### src/rtl/instruction_fetch_pkg.sv
// Shared fetch-stage types and defaults, also imported by InstructionMemory and decode.
// Holds the 1-bit FSM encoding, default widths and a saturating counter helper.
package instruction_fetch_pkg;

  localparam int unsigned L_DEFAULT            = 16;
  localparam int unsigned RESET_VECTOR_DEFAULT = 0;

  typedef enum logic {
    FETCH_S  = 1'b0,
    HALTED_S = 1'b1
  } fetch_state_e;

  function automatic logic [31:0] sat_inc32(input logic [31:0] v);
    return (v == 32'hFFFF_FFFF) ? v : v + 32'd1;
  endfunction

endpackage

### src/rtl/instruction_fetch_pipe_reg.sv
// IF/ID register: one-cycle capture of instruction and PC, with flush, consume and hold.
// Backpressure: holds its contents whenever no load, flush or consume is requested.
module fetch_pipe_reg #(
  parameter int unsigned L = 16
) (
  input  logic         clk,
  input  logic         rst,
  input  logic         load,
  input  logic         flush,
  input  logic         consume,
  input  logic [L-1:0] in_instr,
  input  logic [L-1:0] in_pc,
  output logic         out_vld,
  output logic [L-1:0] out_instr_dat,
  output logic [L-1:0] out_pc_dat
);

  logic         vld_q,   vld_d;
  logic [L-1:0] instr_q, instr_d;
  logic [L-1:0] pc_q,    pc_d;

  // Flush wins over load so a redirect always discards the in-flight fetch.
  always_comb begin
    vld_d   = vld_q;
    instr_d = instr_q;
    pc_d    = pc_q;
    if (flush) begin
      vld_d = 1'b0;
    end else if (load) begin
      vld_d   = 1'b1;
      instr_d = in_instr;
      pc_d    = in_pc;
    end else if (consume) begin
      vld_d = 1'b0;
    end
  end

  always_ff @(posedge clk) begin
    if (rst) begin
      vld_q   <= 1'b0;
      instr_q <= '0;
      pc_q    <= '0;
    end else begin
      vld_q   <= vld_d;
      instr_q <= instr_d;
      pc_q    <= pc_d;
    end
  end

  assign out_vld       = vld_q;
  assign out_instr_dat = instr_q;
  assign out_pc_dat    = pc_q;

endmodule

### src/rtl/instruction_fetch.sv
// Fetch stage: PC, FETCH/HALTED FSM and IF/ID register; one instruction per cycle, 1-bubble redirect.
// Stalls (PC and IF/ID hold) while OutValid && !OutReady; optional FETCH_PERF_COUNTERS_EN adds counters.
module instruction_fetch
  import instruction_fetch_pkg::*;
#(
  parameter int unsigned  L            = L_DEFAULT,
  parameter logic [L-1:0] RESET_VECTOR = L'(RESET_VECTOR_DEFAULT),
  parameter logic [L-1:0] PC_STEP      = L'(1)
) (
  input  logic         Clock,
  input  logic         Reset,
  output logic [L-1:0] Address,
  input  logic [L-1:0] Instruction,
  output logic         OutValid,
  input  logic         OutReady,
  output logic [L-1:0] OutInstruction,
  output logic [L-1:0] OutPC,
  input  logic         Redirect,
  input  logic [L-1:0] RedirectTarget,
  input  logic         Halt,
  output logic         Halted
`ifdef FETCH_PERF_COUNTERS_EN
  ,
  output logic [31:0]  FetchCount,
  output logic [31:0]  StallCount
`endif
);

  fetch_state_e state_q, state_d;
  logic         halted_q, halted_d;
  logic [L-1:0] pc_q, pc_d;
  logic         take;
  logic         load;
  logic         flush;
  logic         consume;
  logic         out_vld;

  assign take = (state_q == FETCH_S) && (!out_vld || OutReady);

  always_comb begin
    state_d  = state_q;
    halted_d = halted_q;
    pc_d     = pc_q;
    load     = 1'b0;
    flush    = 1'b0;
    consume  = 1'b0;
    if (Redirect) begin
      pc_d     = RedirectTarget;
      flush    = 1'b1;
      state_d  = FETCH_S;
      halted_d = 1'b0;
    end else begin
      if (take) begin
        load = 1'b1;
      end else if (out_vld && OutReady) begin
        consume = 1'b1;
      end
      // A halting cycle still completes its fetch but leaves the PC parked.
      if (Halt) begin
        state_d  = HALTED_S;
        halted_d = 1'b1;
      end else if (take) begin
        pc_d = pc_q + PC_STEP;
      end
    end
  end

  always_ff @(posedge Clock) begin
    if (Reset) begin
      state_q  <= FETCH_S;
      halted_q <= 1'b0;
      pc_q     <= RESET_VECTOR;
    end else begin
      state_q  <= state_d;
      halted_q <= halted_d;
      pc_q     <= pc_d;
    end
  end

  fetch_pipe_reg #(
    .L (L)
  ) u_pipe_reg (
    .clk           (Clock),
    .rst           (Reset),
    .load          (load),
    .flush         (flush),
    .consume       (consume),
    .in_instr      (Instruction),
    .in_pc         (pc_q),
    .out_vld       (out_vld),
    .out_instr_dat (OutInstruction),
    .out_pc_dat    (OutPC)
  );

  assign Address  = pc_q;
  assign OutValid = out_vld;
  assign Halted   = halted_q;

`ifdef FETCH_PERF_COUNTERS_EN
  logic [31:0] fetch_count_q, fetch_count_d;
  logic [31:0] stall_count_q, stall_count_d;

  always_comb begin
    fetch_count_d = load ? sat_inc32(fetch_count_q) : fetch_count_q;
    stall_count_d = stall_count_q;
    if ((state_q == FETCH_S) && out_vld && !OutReady && !Redirect) begin
      stall_count_d = sat_inc32(stall_count_q);
    end
  end

  always_ff @(posedge Clock) begin
    if (Reset) begin
      fetch_count_q <= '0;
      stall_count_q <= '0;
    end else begin
      fetch_count_q <= fetch_count_d;
      stall_count_q <= stall_count_d;
    end
  end

  assign FetchCount = fetch_count_q;
  assign StallCount = stall_count_q;
`endif

endmodule
### config.mk
export PLATFORM = ihp-sg13g2
export DESIGN_NAME = instruction_fetch
export DESIGN_NICKNAME = d
export VERILOG_FILES = /design/src/rtl/instruction_fetch_pkg.sv /design/src/rtl/instruction_fetch_pipe_reg.sv /design/src/rtl/instruction_fetch.sv
export SDC_FILE = /design/constraint.sdc
export NUM_CORES = 1
export LEC_CHECK = 0
export BUFFER_PORTS_ARGS = -buffer_cell sg13g2_buf_2
export CAP_MARGIN = 40
export CORE_MARGIN = 17
export CORE_UTILIZATION = 50
export DETAILED_ROUTE_END_ITERATION = 8
export GPL_TIMING_DRIVEN = 0
export PLACE_DENSITY = 0.83
export SLEW_MARGIN = 0
export SYNTH_ARGS = -nofsm -noshare
export SYNTH_HDL_FRONTEND = slang
export SYNTH_SLANG_ARGS = --single-unit
### constraint.sdc
create_clock -name Clock -period 1.35 [get_ports Clock]
set_clock_uncertainty 0.05 [all_clocks]
set_input_delay 0.135 -clock Clock [delete_from_list [all_inputs] [get_ports Clock]]
set_output_delay 0.135 -clock Clock [all_outputs]
set_load 0.05 [all_outputs]
==> flow_metrics.py, run 1 <==
metrics = {
    "sta": {
        "maxSlewViolCount": 0,
        "worst_slack_ns": 0.0759,
        "hold_viol": 0,
        "drv_fanout": 0,
        "relSlewSlack": 0.905,
        "hold_ws_ns": 0.0190,
        "worst_slew_pin_slew_ns": 0.238,
        "rsz0062_at_grt": "true",
        "setup_viol": 0,
        "setup_tns_ns": 0,
        "min_period_ns": 1.27,
        "period_share": 0.944,
        "fmax_mhz": 785,
    },
    "route": {
        "drc": 0,
        "firstDrtPassIters": 4,
        "via_per_inst": 5.04,
        "routed_wirelength_um": 9410,
        "wl_per_cell_um": 21.8,
        "num_vias": 2173,
        "drt_first_iter_violations": 106,
        "drtAntennaViolNets": 0,
    },
    "floorplan": {
        "die_w_um": 127,
        "die_area_um2": 16100,
        "coreArea_um2": 8360,
        "n_tap_cell": 0,
        "ios": 87,
        "initial_core_util": 0.515,
        "die_h_um": 127,
        "rows": 24,
    },
    "synthesis": {
        "syn_inst": 260,
        "synth.avg_cell_area_um2": 16.6,
        "syn_area_um2": 4310,
        "ys_seq_area_frac": 0.569,
        "synth_warnings": 1,
        "ys_ff_latch": 50,
        "synth.area.top_cells": "dfrbpq_1 57%, nand2_1 13%, a21oi_1 10%",
        "yosys.cell_types.count": 24,
        "synth_top_area_frac": 0.569,
        "yosys.area.top_type": "dfrbpq_1",
    },
    "status": {
        "status": "complete, no violations",
    },
    "final_layout": {
        "syn_to_final_growth_pct": 35.1,
        "antenna-diode-count": 0,
        "finalNetCount": 464,
        "mostFrequentLayoutCells": "90 x buf_2, 79 x nand2_1, 50 x tiehi",
        "n_fill_cell": 399,
        "mostFrequentLayoutCell": "buf_2",
        "final_cell_area_um2": 5820,
        "drive_gt1_frac": 0.269,
    },
    "clock_tree": {
        "numClockSinks": 50,
        "insertion_delay_ns": 0.23,
        "cts_tree": "done",
        "root_buffer": "buf_4",
        "clock_path_buffers": 2,
        "clkTransAtPathRegs_ns": 0.05,
        "numCtsBuffers": 9,
        "ctsHtreeMaxLevel": 3,
    },
    "grt": {
        "grt_pass1_vias": 2242,
        "grt_usage": 0.0825,
        "grt_pass1_wl_um": 14500,
        "overflow": 0,
        "grt_max_degree": 9,
        "antenna_found_initial": 0,
    },
    "worst_setup_path": {
        "arrival_ns": 1.33,
        "cp_max_fo": 8,
        "crit_required_ns": 1.41,
        "crit_path_start_kind": "flip-flop",
        "rr_worst_depth": 7,
        "endpoint_kind": "flip-flop",
        "worst-setup-path-type": "flip-flop to flip-flop",
    },
    "placement": {
        "place_area_um2": 5550,
        "dpl_worst_slack_ns": -0.0739,
        "dpl.hpwl_um": 7660,
        "place.gp.congestion": 0.494,
        "io_buffers": 84,
    },
    "power": {
        "p_comb_frac": 0.131,
        "clock_power_share": 0.186,
        "p_seq_frac": 0.683,
        "cellLeakagePower_nw": 192,
        "p_per_area_nw_per_um2": 536,
        "p_switching_uw": 634,
        "power_mw": 3.12,
        "cellInternalPower_mw": 2.49,
        "peakVddDrop_mv": 5.09,
        "swShare": 0.203,
    },
    "hold_path": {
        "hp-class": "input pin to flip-flop",
        "min_path_cells": 3,
    },
    "flow_run": {
        "cap_violations": 0,
    },
}
==> area by class of cell <==
type	instances	area, um2	area share
clock buffers	9	131	0.0224
repair buffers	107	985	0.169
plain buffers	18	174	0.0299
clock inverters	6	32.7	0.00561
multi-input cells	185	1640	0.282
inverters	6	36.3	0.00623
tie cells	50	363	0.0623
flip-flops and latches	50	2460	0.422
==> worst max-delay path, stage by stage, from the launching register on <==
cell      delay [ns]
dfrbpq_2        0.21
and4_2          0.22
nand4_1         0.13
buf_4           0.12
buf_8           0.08
nor4_2          0.14
xnor2_1         0.13
a21oi_1         0.07
==> final timing paths <==
check / start / to / slack [ns]
worst min register to register: u_pipe_reg.out_pc_dat[4] / u_pipe_reg.out_pc_dat[4] / 0.25
worst max-delay path: Address[3] / Address[15] / 0.08
worst max register to register: Address[3] / Address[15] / 0.08
worst min-delay path: Instruction[8] / u_pipe_reg.out_instr_dat[8] / 0.02
==> sequential cells by signal (all words and copies together) (netlist names) <==
| signal | flops |
|---|---|
| Address | 16 |
| u_pipe_reg.out_instr_dat | 16 |
| u_pipe_reg.out_pc_dat | 16 |
| Halted | 1 |
| u_pipe_reg.out_vld | 1 |
==> logic make-up after synthesis <==
kind of cell    count (synthesis)  synth area share
simple gates                  113             0.211
compound gates                 58             0.122
flops                          50             0.569
buf+inv                        24            0.0489
xor+xnor                       14            0.0472
other cells                     1           0.00168
==> layer usage <==
| metal | wire, um | track usage |
|---|---|---|
| Metal2 | 5480 | 0.226 |
| Metal3 | 3740 | 0.117 |
| Metal4 | 195 | 0.00149 |
| Metal5 | 0 | 0 |
==> synth_stat cells, drive strengths merged <==
cell	count
nand2	79
dfrbpq	50
a21oi	48
buf	18
xnor2	14
nor2	12
o21ai	10
inv	6
nand4	6
nand3	4
and2	3
nor3	3
and4	2
nand2b	2
and3	1
nor4	1
tiehi	1
==> power by group through the flow <==
| stage | registers (mW) | clock network [mW] | logic (mW) |
|---|---|---|---|
| floorplan | 2.27 | 0 | 0.129 |
| global placement | 2.15 | 0 | 0.378 |
| detailed placement | 2.15 | 0 | 0.397 |
| CTS | 2.13 | 0.597 | 0.399 |
| global route | 2.13 | 0.664 | 0.444 |
| finish | 2.13 | 0.581 | 0.410 |
==> through the flow <==
step | util | std cells
after global routing | 0.696 | 431
after CTS | 0.684 | 425
final | 0.696 | 431
after detailed placement | 0.664 | 410
after global placement | 0.649 | 393
after floorplan | - | 309
==> repair_timing <==
| item | CTS | global route |
|---|---|---|
| hold buffers | 0 | 2 |
| setup buffers | 0 | 4 |
| gates resized for setup | 5 | 9 |
| hold endpoints to repair | 0 | 2 |
| pin swaps | 1 | 5 |
| setup endpoints to repair | 4 | 32 |
(Power assumes the default switching activity.)
==> run 2: changes to the inputs <==
==> constraint.sdc (replaced) <==
create_clock -name Clock -period 1.35 [get_ports Clock]
set_clock_uncertainty 0.05 [all_clocks]
set_input_delay 0.2025 -clock Clock [delete_from_list [all_inputs] [get_ports Clock]]
set_output_delay 0.2025 -clock Clock [all_outputs]
set_load 0.05 [all_outputs]
==> flow_metrics.py, run 2 (synthesis results as in run 1) <==
metrics = {
    "route": {
        "drt_first_iter_violations": 124,
        "num_vias": 2154,
        "drtAntennaViolNets": 0,
        "wl_per_cell_um": 21.8,
        "firstDrtPassIters": 4,
        "via_per_inst": 5.02,
        "routed_wirelength_um": 9340,
        "drc": 0,
    },
    "sta": {
        "worst_slew_pin_slew_ns": 0.239,
        "min_period_ns": 1.28,
        "period_share": 0.948,
        "hold_ws_ns": 0.0866,
        "fmax_mhz": 781,
        "drv_fanout": 0,
        "setup_tns_ns": 0,
        "relSlewSlack": 0.905,
        "maxSlewViolCount": 0,
        "hold_viol": 0,
        "worst_slack_ns": 0.0698,
        "setup_viol": 0,
        "rsz0062_at_grt": "true",
    },
    "power": {
        "p_comb_frac": 0.130,
        "p_per_area_nw_per_um2": 538,
        "power_mw": 3.12,
        "peakVddDrop_mv": 5.09,
        "cellInternalPower_mw": 2.48,
        "cellLeakagePower_nw": 193,
        "p_seq_frac": 0.683,
        "p_switching_uw": 633,
        "clock_power_share": 0.186,
        "swShare": 0.203,
    },
    "status": {
        "status": "complete, no violations",
    },
    "floorplan": {
        "die_area_um2": 16100,
        "die_h_um": 127,
        "rows": 24,
        "initial_core_util": 0.515,
        "die_w_um": 127,
        "coreArea_um2": 8360,
        "ios": 87,
        "n_tap_cell": 0,
    },
    "final_layout": {
        "drive_gt1_frac": 0.270,
        "mostFrequentLayoutCell": "buf_2",
        "regArea_um2": 2460,
        "final_cells": 429,
        "antenna-diode-count": 0,
        "n_fill_cell": 404,
        "syn_to_final_growth_pct": 34.4,
        "finalNetCount": 462,
        "multi_input_area_um2": 1640,
        "mostFrequentLayoutCells": "90 x buf_2, 79 x nand2_1, 50 x tiehi",
    },
    "clock_tree": {
        "root_buffer": "buf_4",
        "insertion_delay_ns": 0.23,
        "numClockSinks": 50,
        "cts_tree": "done",
        "clock_path_buffers": 2,
        "ctsHtreeMaxLevel": 3,
        "numCtsBuffers": 9,
        "clkTransAtPathRegs_ns": 0.05,
        "ctsHoldBuffers": 0,
    },
    "grt": {
        "antenna_found_initial": 0,
        "grt_pass1_wl_um": 14500,
        "groute.layer.metal2.usage": 0.226,
        "grtUsagemetal3": 0.117,
        "grt_usage": 0.0825,
        "grt_pass1_vias": 2242,
        "grt-busiest-layer": "Metal2",
        "grt_max_degree": 9,
        "gr-usage-metal4": 0.00149,
        "overflow": 0,
    },
    "worst_setup_path": {
        "cpPeakStageDelay_ns": 0.23,
        "slowest_stage": "and4_2",
        "worst-path-buf-inv": 2,
        "crit_family": "simple AND/OR/NAND/NOR gates",
        "worst-setup-path-type": "flip-flop to flip-flop",
        "cp_max_fo": 8,
        "crit_required_ns": 1.41,
        "endpoint_kind": "flip-flop",
        "crit_chain": "and4_2, nand4_1, buf_4, buf_8, nor4_2, xnor2_1, a21oi_1",
        "crit_path_start_kind": "flip-flop",
        "arrival_ns": 1.34,
    },
    "placement": {
        "place_inst": 410,
        "place.gp.congestion": 0.494,
        "dpl_worst_slack_ns": -0.141,
        "io_buffers": 84,
        "dpl.hpwl_um": 7660,
    },
    "hold_path": {
        "hp-class": "input pin to flip-flop",
    },
    "flow_run": {
        "cap_violations": 0,
    },
}
==> run 2: cell count changes in the layout (fill, tap and decap cells not counted), sizes merged <==
cell,change
dlygate4sd3,-2
==> run 2: final timing paths <==
path / start / to / slack (ns) / cells past startpoint
setup / recovery: Address[3] / Address[15] / 0.07 / 7
hold / removal: Instruction[8] / u_pipe_reg.out_instr_dat[8] / 0.09 / 3
setup reg to reg: Address[3] / Address[15] / 0.07 / 7
hold reg to reg: u_pipe_reg.out_pc_dat[4] / u_pipe_reg.out_pc_dat[4] / 0.25 / 2
==> run 2: worst reg2reg max path: cells and delay by family, from the launching register on <==
kind | cells | stage delay, ns
AND/OR/NAND/NOR | 3 | 0.50
AO/OA/AOI/OAI | 1 | 0.07
XOR/XNOR | 1 | 0.13
buffers and inverters | 2 | 0.20
flip-flops | 1 | 0.21
==> run 2: power groups by stage <==
stage / registers (mW) / clock network [mW] / logic, mW
detailed placement: 2.15 / 0 / 0.397
CTS: 2.13 / 0.597 / 0.399
finish: 2.13 / 0.580 / 0.406
floorplan: 2.27 / 0 / 0.129
global route: 2.13 / 0.665 / 0.440
global placement: 2.15 / 0 / 0.378
==> run 2: final cells by class <==
cell class                 instances  area share
inverter                           6     0.00627
clock inverter                     6     0.00564
multi-input combinational        185       0.283
tie                               50      0.0627
sequential                        50       0.425
clock buffer                       9      0.0226
timing repair buffer             105       0.165
buffer                            18      0.0301
==> run 2: routing by layer <==
layer	wire, um	part of all wire	up-vias
Metal5	0	0	-
Metal4	180	0.019	0
Metal3	3710	0.40	32
Metal1	-	-	1181
Metal2	5450	0.58	941
==> run 2: per-stage QoR <==
step	util	instance area [um2]
5_1_grt	0.692	5790
3_5_place_dp	0.664	5550
4_1_cts	0.684	5720
2_1_floorplan	-	4660
6_report	0.692	5790
3_3_place_gp	0.649	5430
==> run 2: timing repair <==
action	4_1_cts	5_1_grt
setup endpoints to repair	4	32
pin swaps	1	5
setup buffers	0	4
resized for setup	5	9
==> run 3: changes to the inputs <==
Settings changed: ABC_AREA from default to 1, CORE_UTILIZATION 50 to 46, PLACE_DENSITY 0.83 to 0.8, TNS_END_PERCENT from default to 100.
Clock period 1.35 ns to 1.1 ns, I/O delays scaled along.
==> flow_metrics.py, run 3 <==
metrics = {
    "worst_setup_path": {
        "cp_max_fo": 3,
        "crit_chain": "nand2_2, nor3_2, nand4_1, buf_2, nor3_2, nand4_1, buf_1, buf_2, nor2_2, inv_2, nand2_2, nand3_1, a21oi_1",
        "crit_family": "simple AND/OR/NAND/NOR gates",
        "worst-setup-path-type": "flip-flop to flip-flop",
        "crit_required_ns": 1.16,
        "arrival_ns": 1.56,
        "timing.rr.start": "Address[1]",
        "rr_worst_depth": 13,
        "r2r-end": "Address[13]",
        "worst-path-buf-inv": 4,
        "endpoint_kind": "flip-flop",
        "rrSetupSlack_ns": -0.40,
        "cpPeakStageDelay_ns": 0.20,
        "crit_path_start_kind": "flip-flop",
        "slowest_stage": "dfrbpq_2",
    },
    "floorplan": {
        "rows": 25,
        "coreArea_um2": 9120,
        "die_w_um": 131,
        "die_h_um": 131,
        "initial_core_util": 0.473,
        "n_tap_cell": 0,
        "ios": 87,
        "die_area_um2": 17100,
    },
    "clock_tree": {
        "numClockSinks": 50,
        "insertion_delay_ns": 0.23,
        "root_buffer": "buf_4",
        "clkTransAtPathRegs_ns": 0.05,
        "cts_tree": "done",
        "clock_path_buffers": 2,
        "numCtsBuffers": 9,
        "ctsHtreeMaxLevel": 3,
    },
    "hold_path": {
        "hp-start": "RedirectTarget[3]",
        "hold_end": "Address[3]",
        "min_path_cells": 3,
        "hp-class": "input pin to flip-flop",
    },
    "final_layout": {
        "drive_gt1_frac": 0.330,
        "n_fill_cell": 447,
        "mostFrequentLayoutCell": "buf_2",
        "multi_input_area_um2": 1520,
        "mostFrequentLayoutCells": "95 x buf_2, 52 x inv_1, 50 x tiehi",
        "regArea_um2": 2460,
        "syn_to_final_growth_pct": 47.2,
        "finalNetCount": 496,
        "final_cell_area_um2": 6350,
        "antenna-diode-count": 0,
        "fin_util": 0.697,
    },
    "synthesis": {
        "ys.flop_type": "dfrbpq_1",
        "syn_inst": 270,
        "ys_ff_latch": 50,
        "yosysMostFrequentCell": "inv_1",
        "synth.area.top_cells": "dfrbpq_1 57%, a21oi_1 11%, o21ai_1 8.2%",
        "synth_warnings": 1,
        "synth.avg_cell_area_um2": 16.0,
        "yosys.cell_types.count": 25,
        "ys_seq_area_frac": 0.568,
        "synth_top_area_frac": 0.568,
        "synthTopCellsByCount": "51 x inv_1, 50 x a21oi_1, 50 x dfrbpq_1, 39 x o21ai_1, 18 x nand2_1",
        "syn_area_um2": 4310,
        "yosys.area.top_type": "dfrbpq_1",
    },
    "route": {
        "drc": 0,
        "drt_first_iter_violations": 168,
        "num_vias": 2430,
        "firstDrtPassIters": 4,
        "wl_per_cell_um": 23.3,
        "routed_wirelength_um": 10800,
        "drtAntennaViolNets": 0,
        "via_per_inst": 5.24,
    },
    "placement": {
        "place_area_um2": 5570,
        "io_buffers": 85,
        "dpl.hpwl_um": 8100,
        "place.gp.congestion": 0.503,
        "dpl_worst_slack_ns": -0.590,
    },
    "power": {
        "p_per_area_nw_per_um2": 650,
        "cellLeakagePower_nw": 214,
        "power_mw": 4.13,
        "peakVddDrop_mv": 5.79,
    },
    "grt": {
        "overflow": 0,
        "antenna_found_initial": 0,
        "grt_pass1_vias": 2410,
        "grt_max_degree": 9,
        "grt_pass1_wl_um": 15800,
        "grt_usage": 0.0825,
    },
    "sta": {
        "setup_viol": 9,
        "period_share": 1.37,
        "worst_slew_pin_slew_ns": 0.209,
        "drv_fanout": 0,
        "min_period_ns": 1.50,
        "worst_slack_ns": -0.403,
        "rsz0062_at_grt": "true",
        "maxSlewViolCount": 0,
        "fmax_mhz": 666,
        "hold_viol": 0,
        "relSlewSlack": 0.917,
    },
    "flow_run": {
        "cap_violations": 0,
    },
    "status": {
        "violations": "negative setup slack",
        "status": "finished with violations",
    },
}
==> run 3: kinds of logic (layout without fill, tap and decap cells) <==
kind of cell           after synthesis  in the layout  share of synthesized area
AND/OR/NAND/NOR                     51             51                      0.107
buffers and inverters               65            210                     0.0951
other                                1             50                    0.00168
XOR/XNOR                             4              4                     0.0135
AO/OA/AOI/OAI                       99             99                      0.215
flip-flops                          50             50                      0.568
==> run 3: cell type report <==
cell class	count	area share
timing repair buffer	131	0.212
buffer	12	0.0314
clock buffer	10	0.0217
inverter	51	0.0463
tie	50	0.0571
multi-input combinational	154	0.239
sequential	50	0.387
clock inverter	6	0.00514
==> run 3: repair_timing <==
item,CTS,global route
hold endpoints to repair,0,2
hold buffers,0,1
gates resized for setup,19,47
pin swaps,3,16
setup buffers,15,16
setup endpoints to repair,39,42
==> run 3: report_power, final <==
part | switching [mW] | total [mW] | internal [mW]
registers | 0.0543 | 2.66 | 2.60
clock network | 0.412 | 0.741 | 0.329
logic | 0.461 | 0.731 | 0.270
total | 0.928 | 4.13 | 3.20
==> run 3: worst reg2reg max path, delay by kind of cell, from the launching register on <==
family                 cells  stage delay [ns]
buffers and inverters      4             0.35
flip-flops                 1             0.20
AO/OA/AOI/OAI              1             0.08
AND/OR/NAND/NOR            8             0.69
==> run 3: how the worst max path moves through the flow <==
stage,cells past startpoint,to,start
detailed placement,11,Address[15],Address[0]
global placement,11,Address[15],Address[0]
global route,13,Address[13],Address[1]
CTS,12,Address[15],Address[1]
floorplan,11,Address[15],Address[1]
finish,13,Address[13],Address[1]
==> run 3: routing by layer <==
layer | global-route usage | vias to the layer above | wire [um]
Metal1 | - | 1268 | -
Metal2 | 0.218 | 1081 | 5890
Metal3 | 0.123 | 81 | 4510
Metal4 | 0.00192 | 0 | 435
Metal5 | 0 | - | 0
==> run 3: metrics by stage <==
stage	hold slack (ns)	std cells	TNS, ns
after floorplan	0.168	319	-1.92
after global placement	0.226	404	-6.10
after detailed placement	0.228	420	-16.65
after CTS	0.00363	450	-1.83
after global routing	0.0464	464	-4.02
final	0.0611	464	-2.29
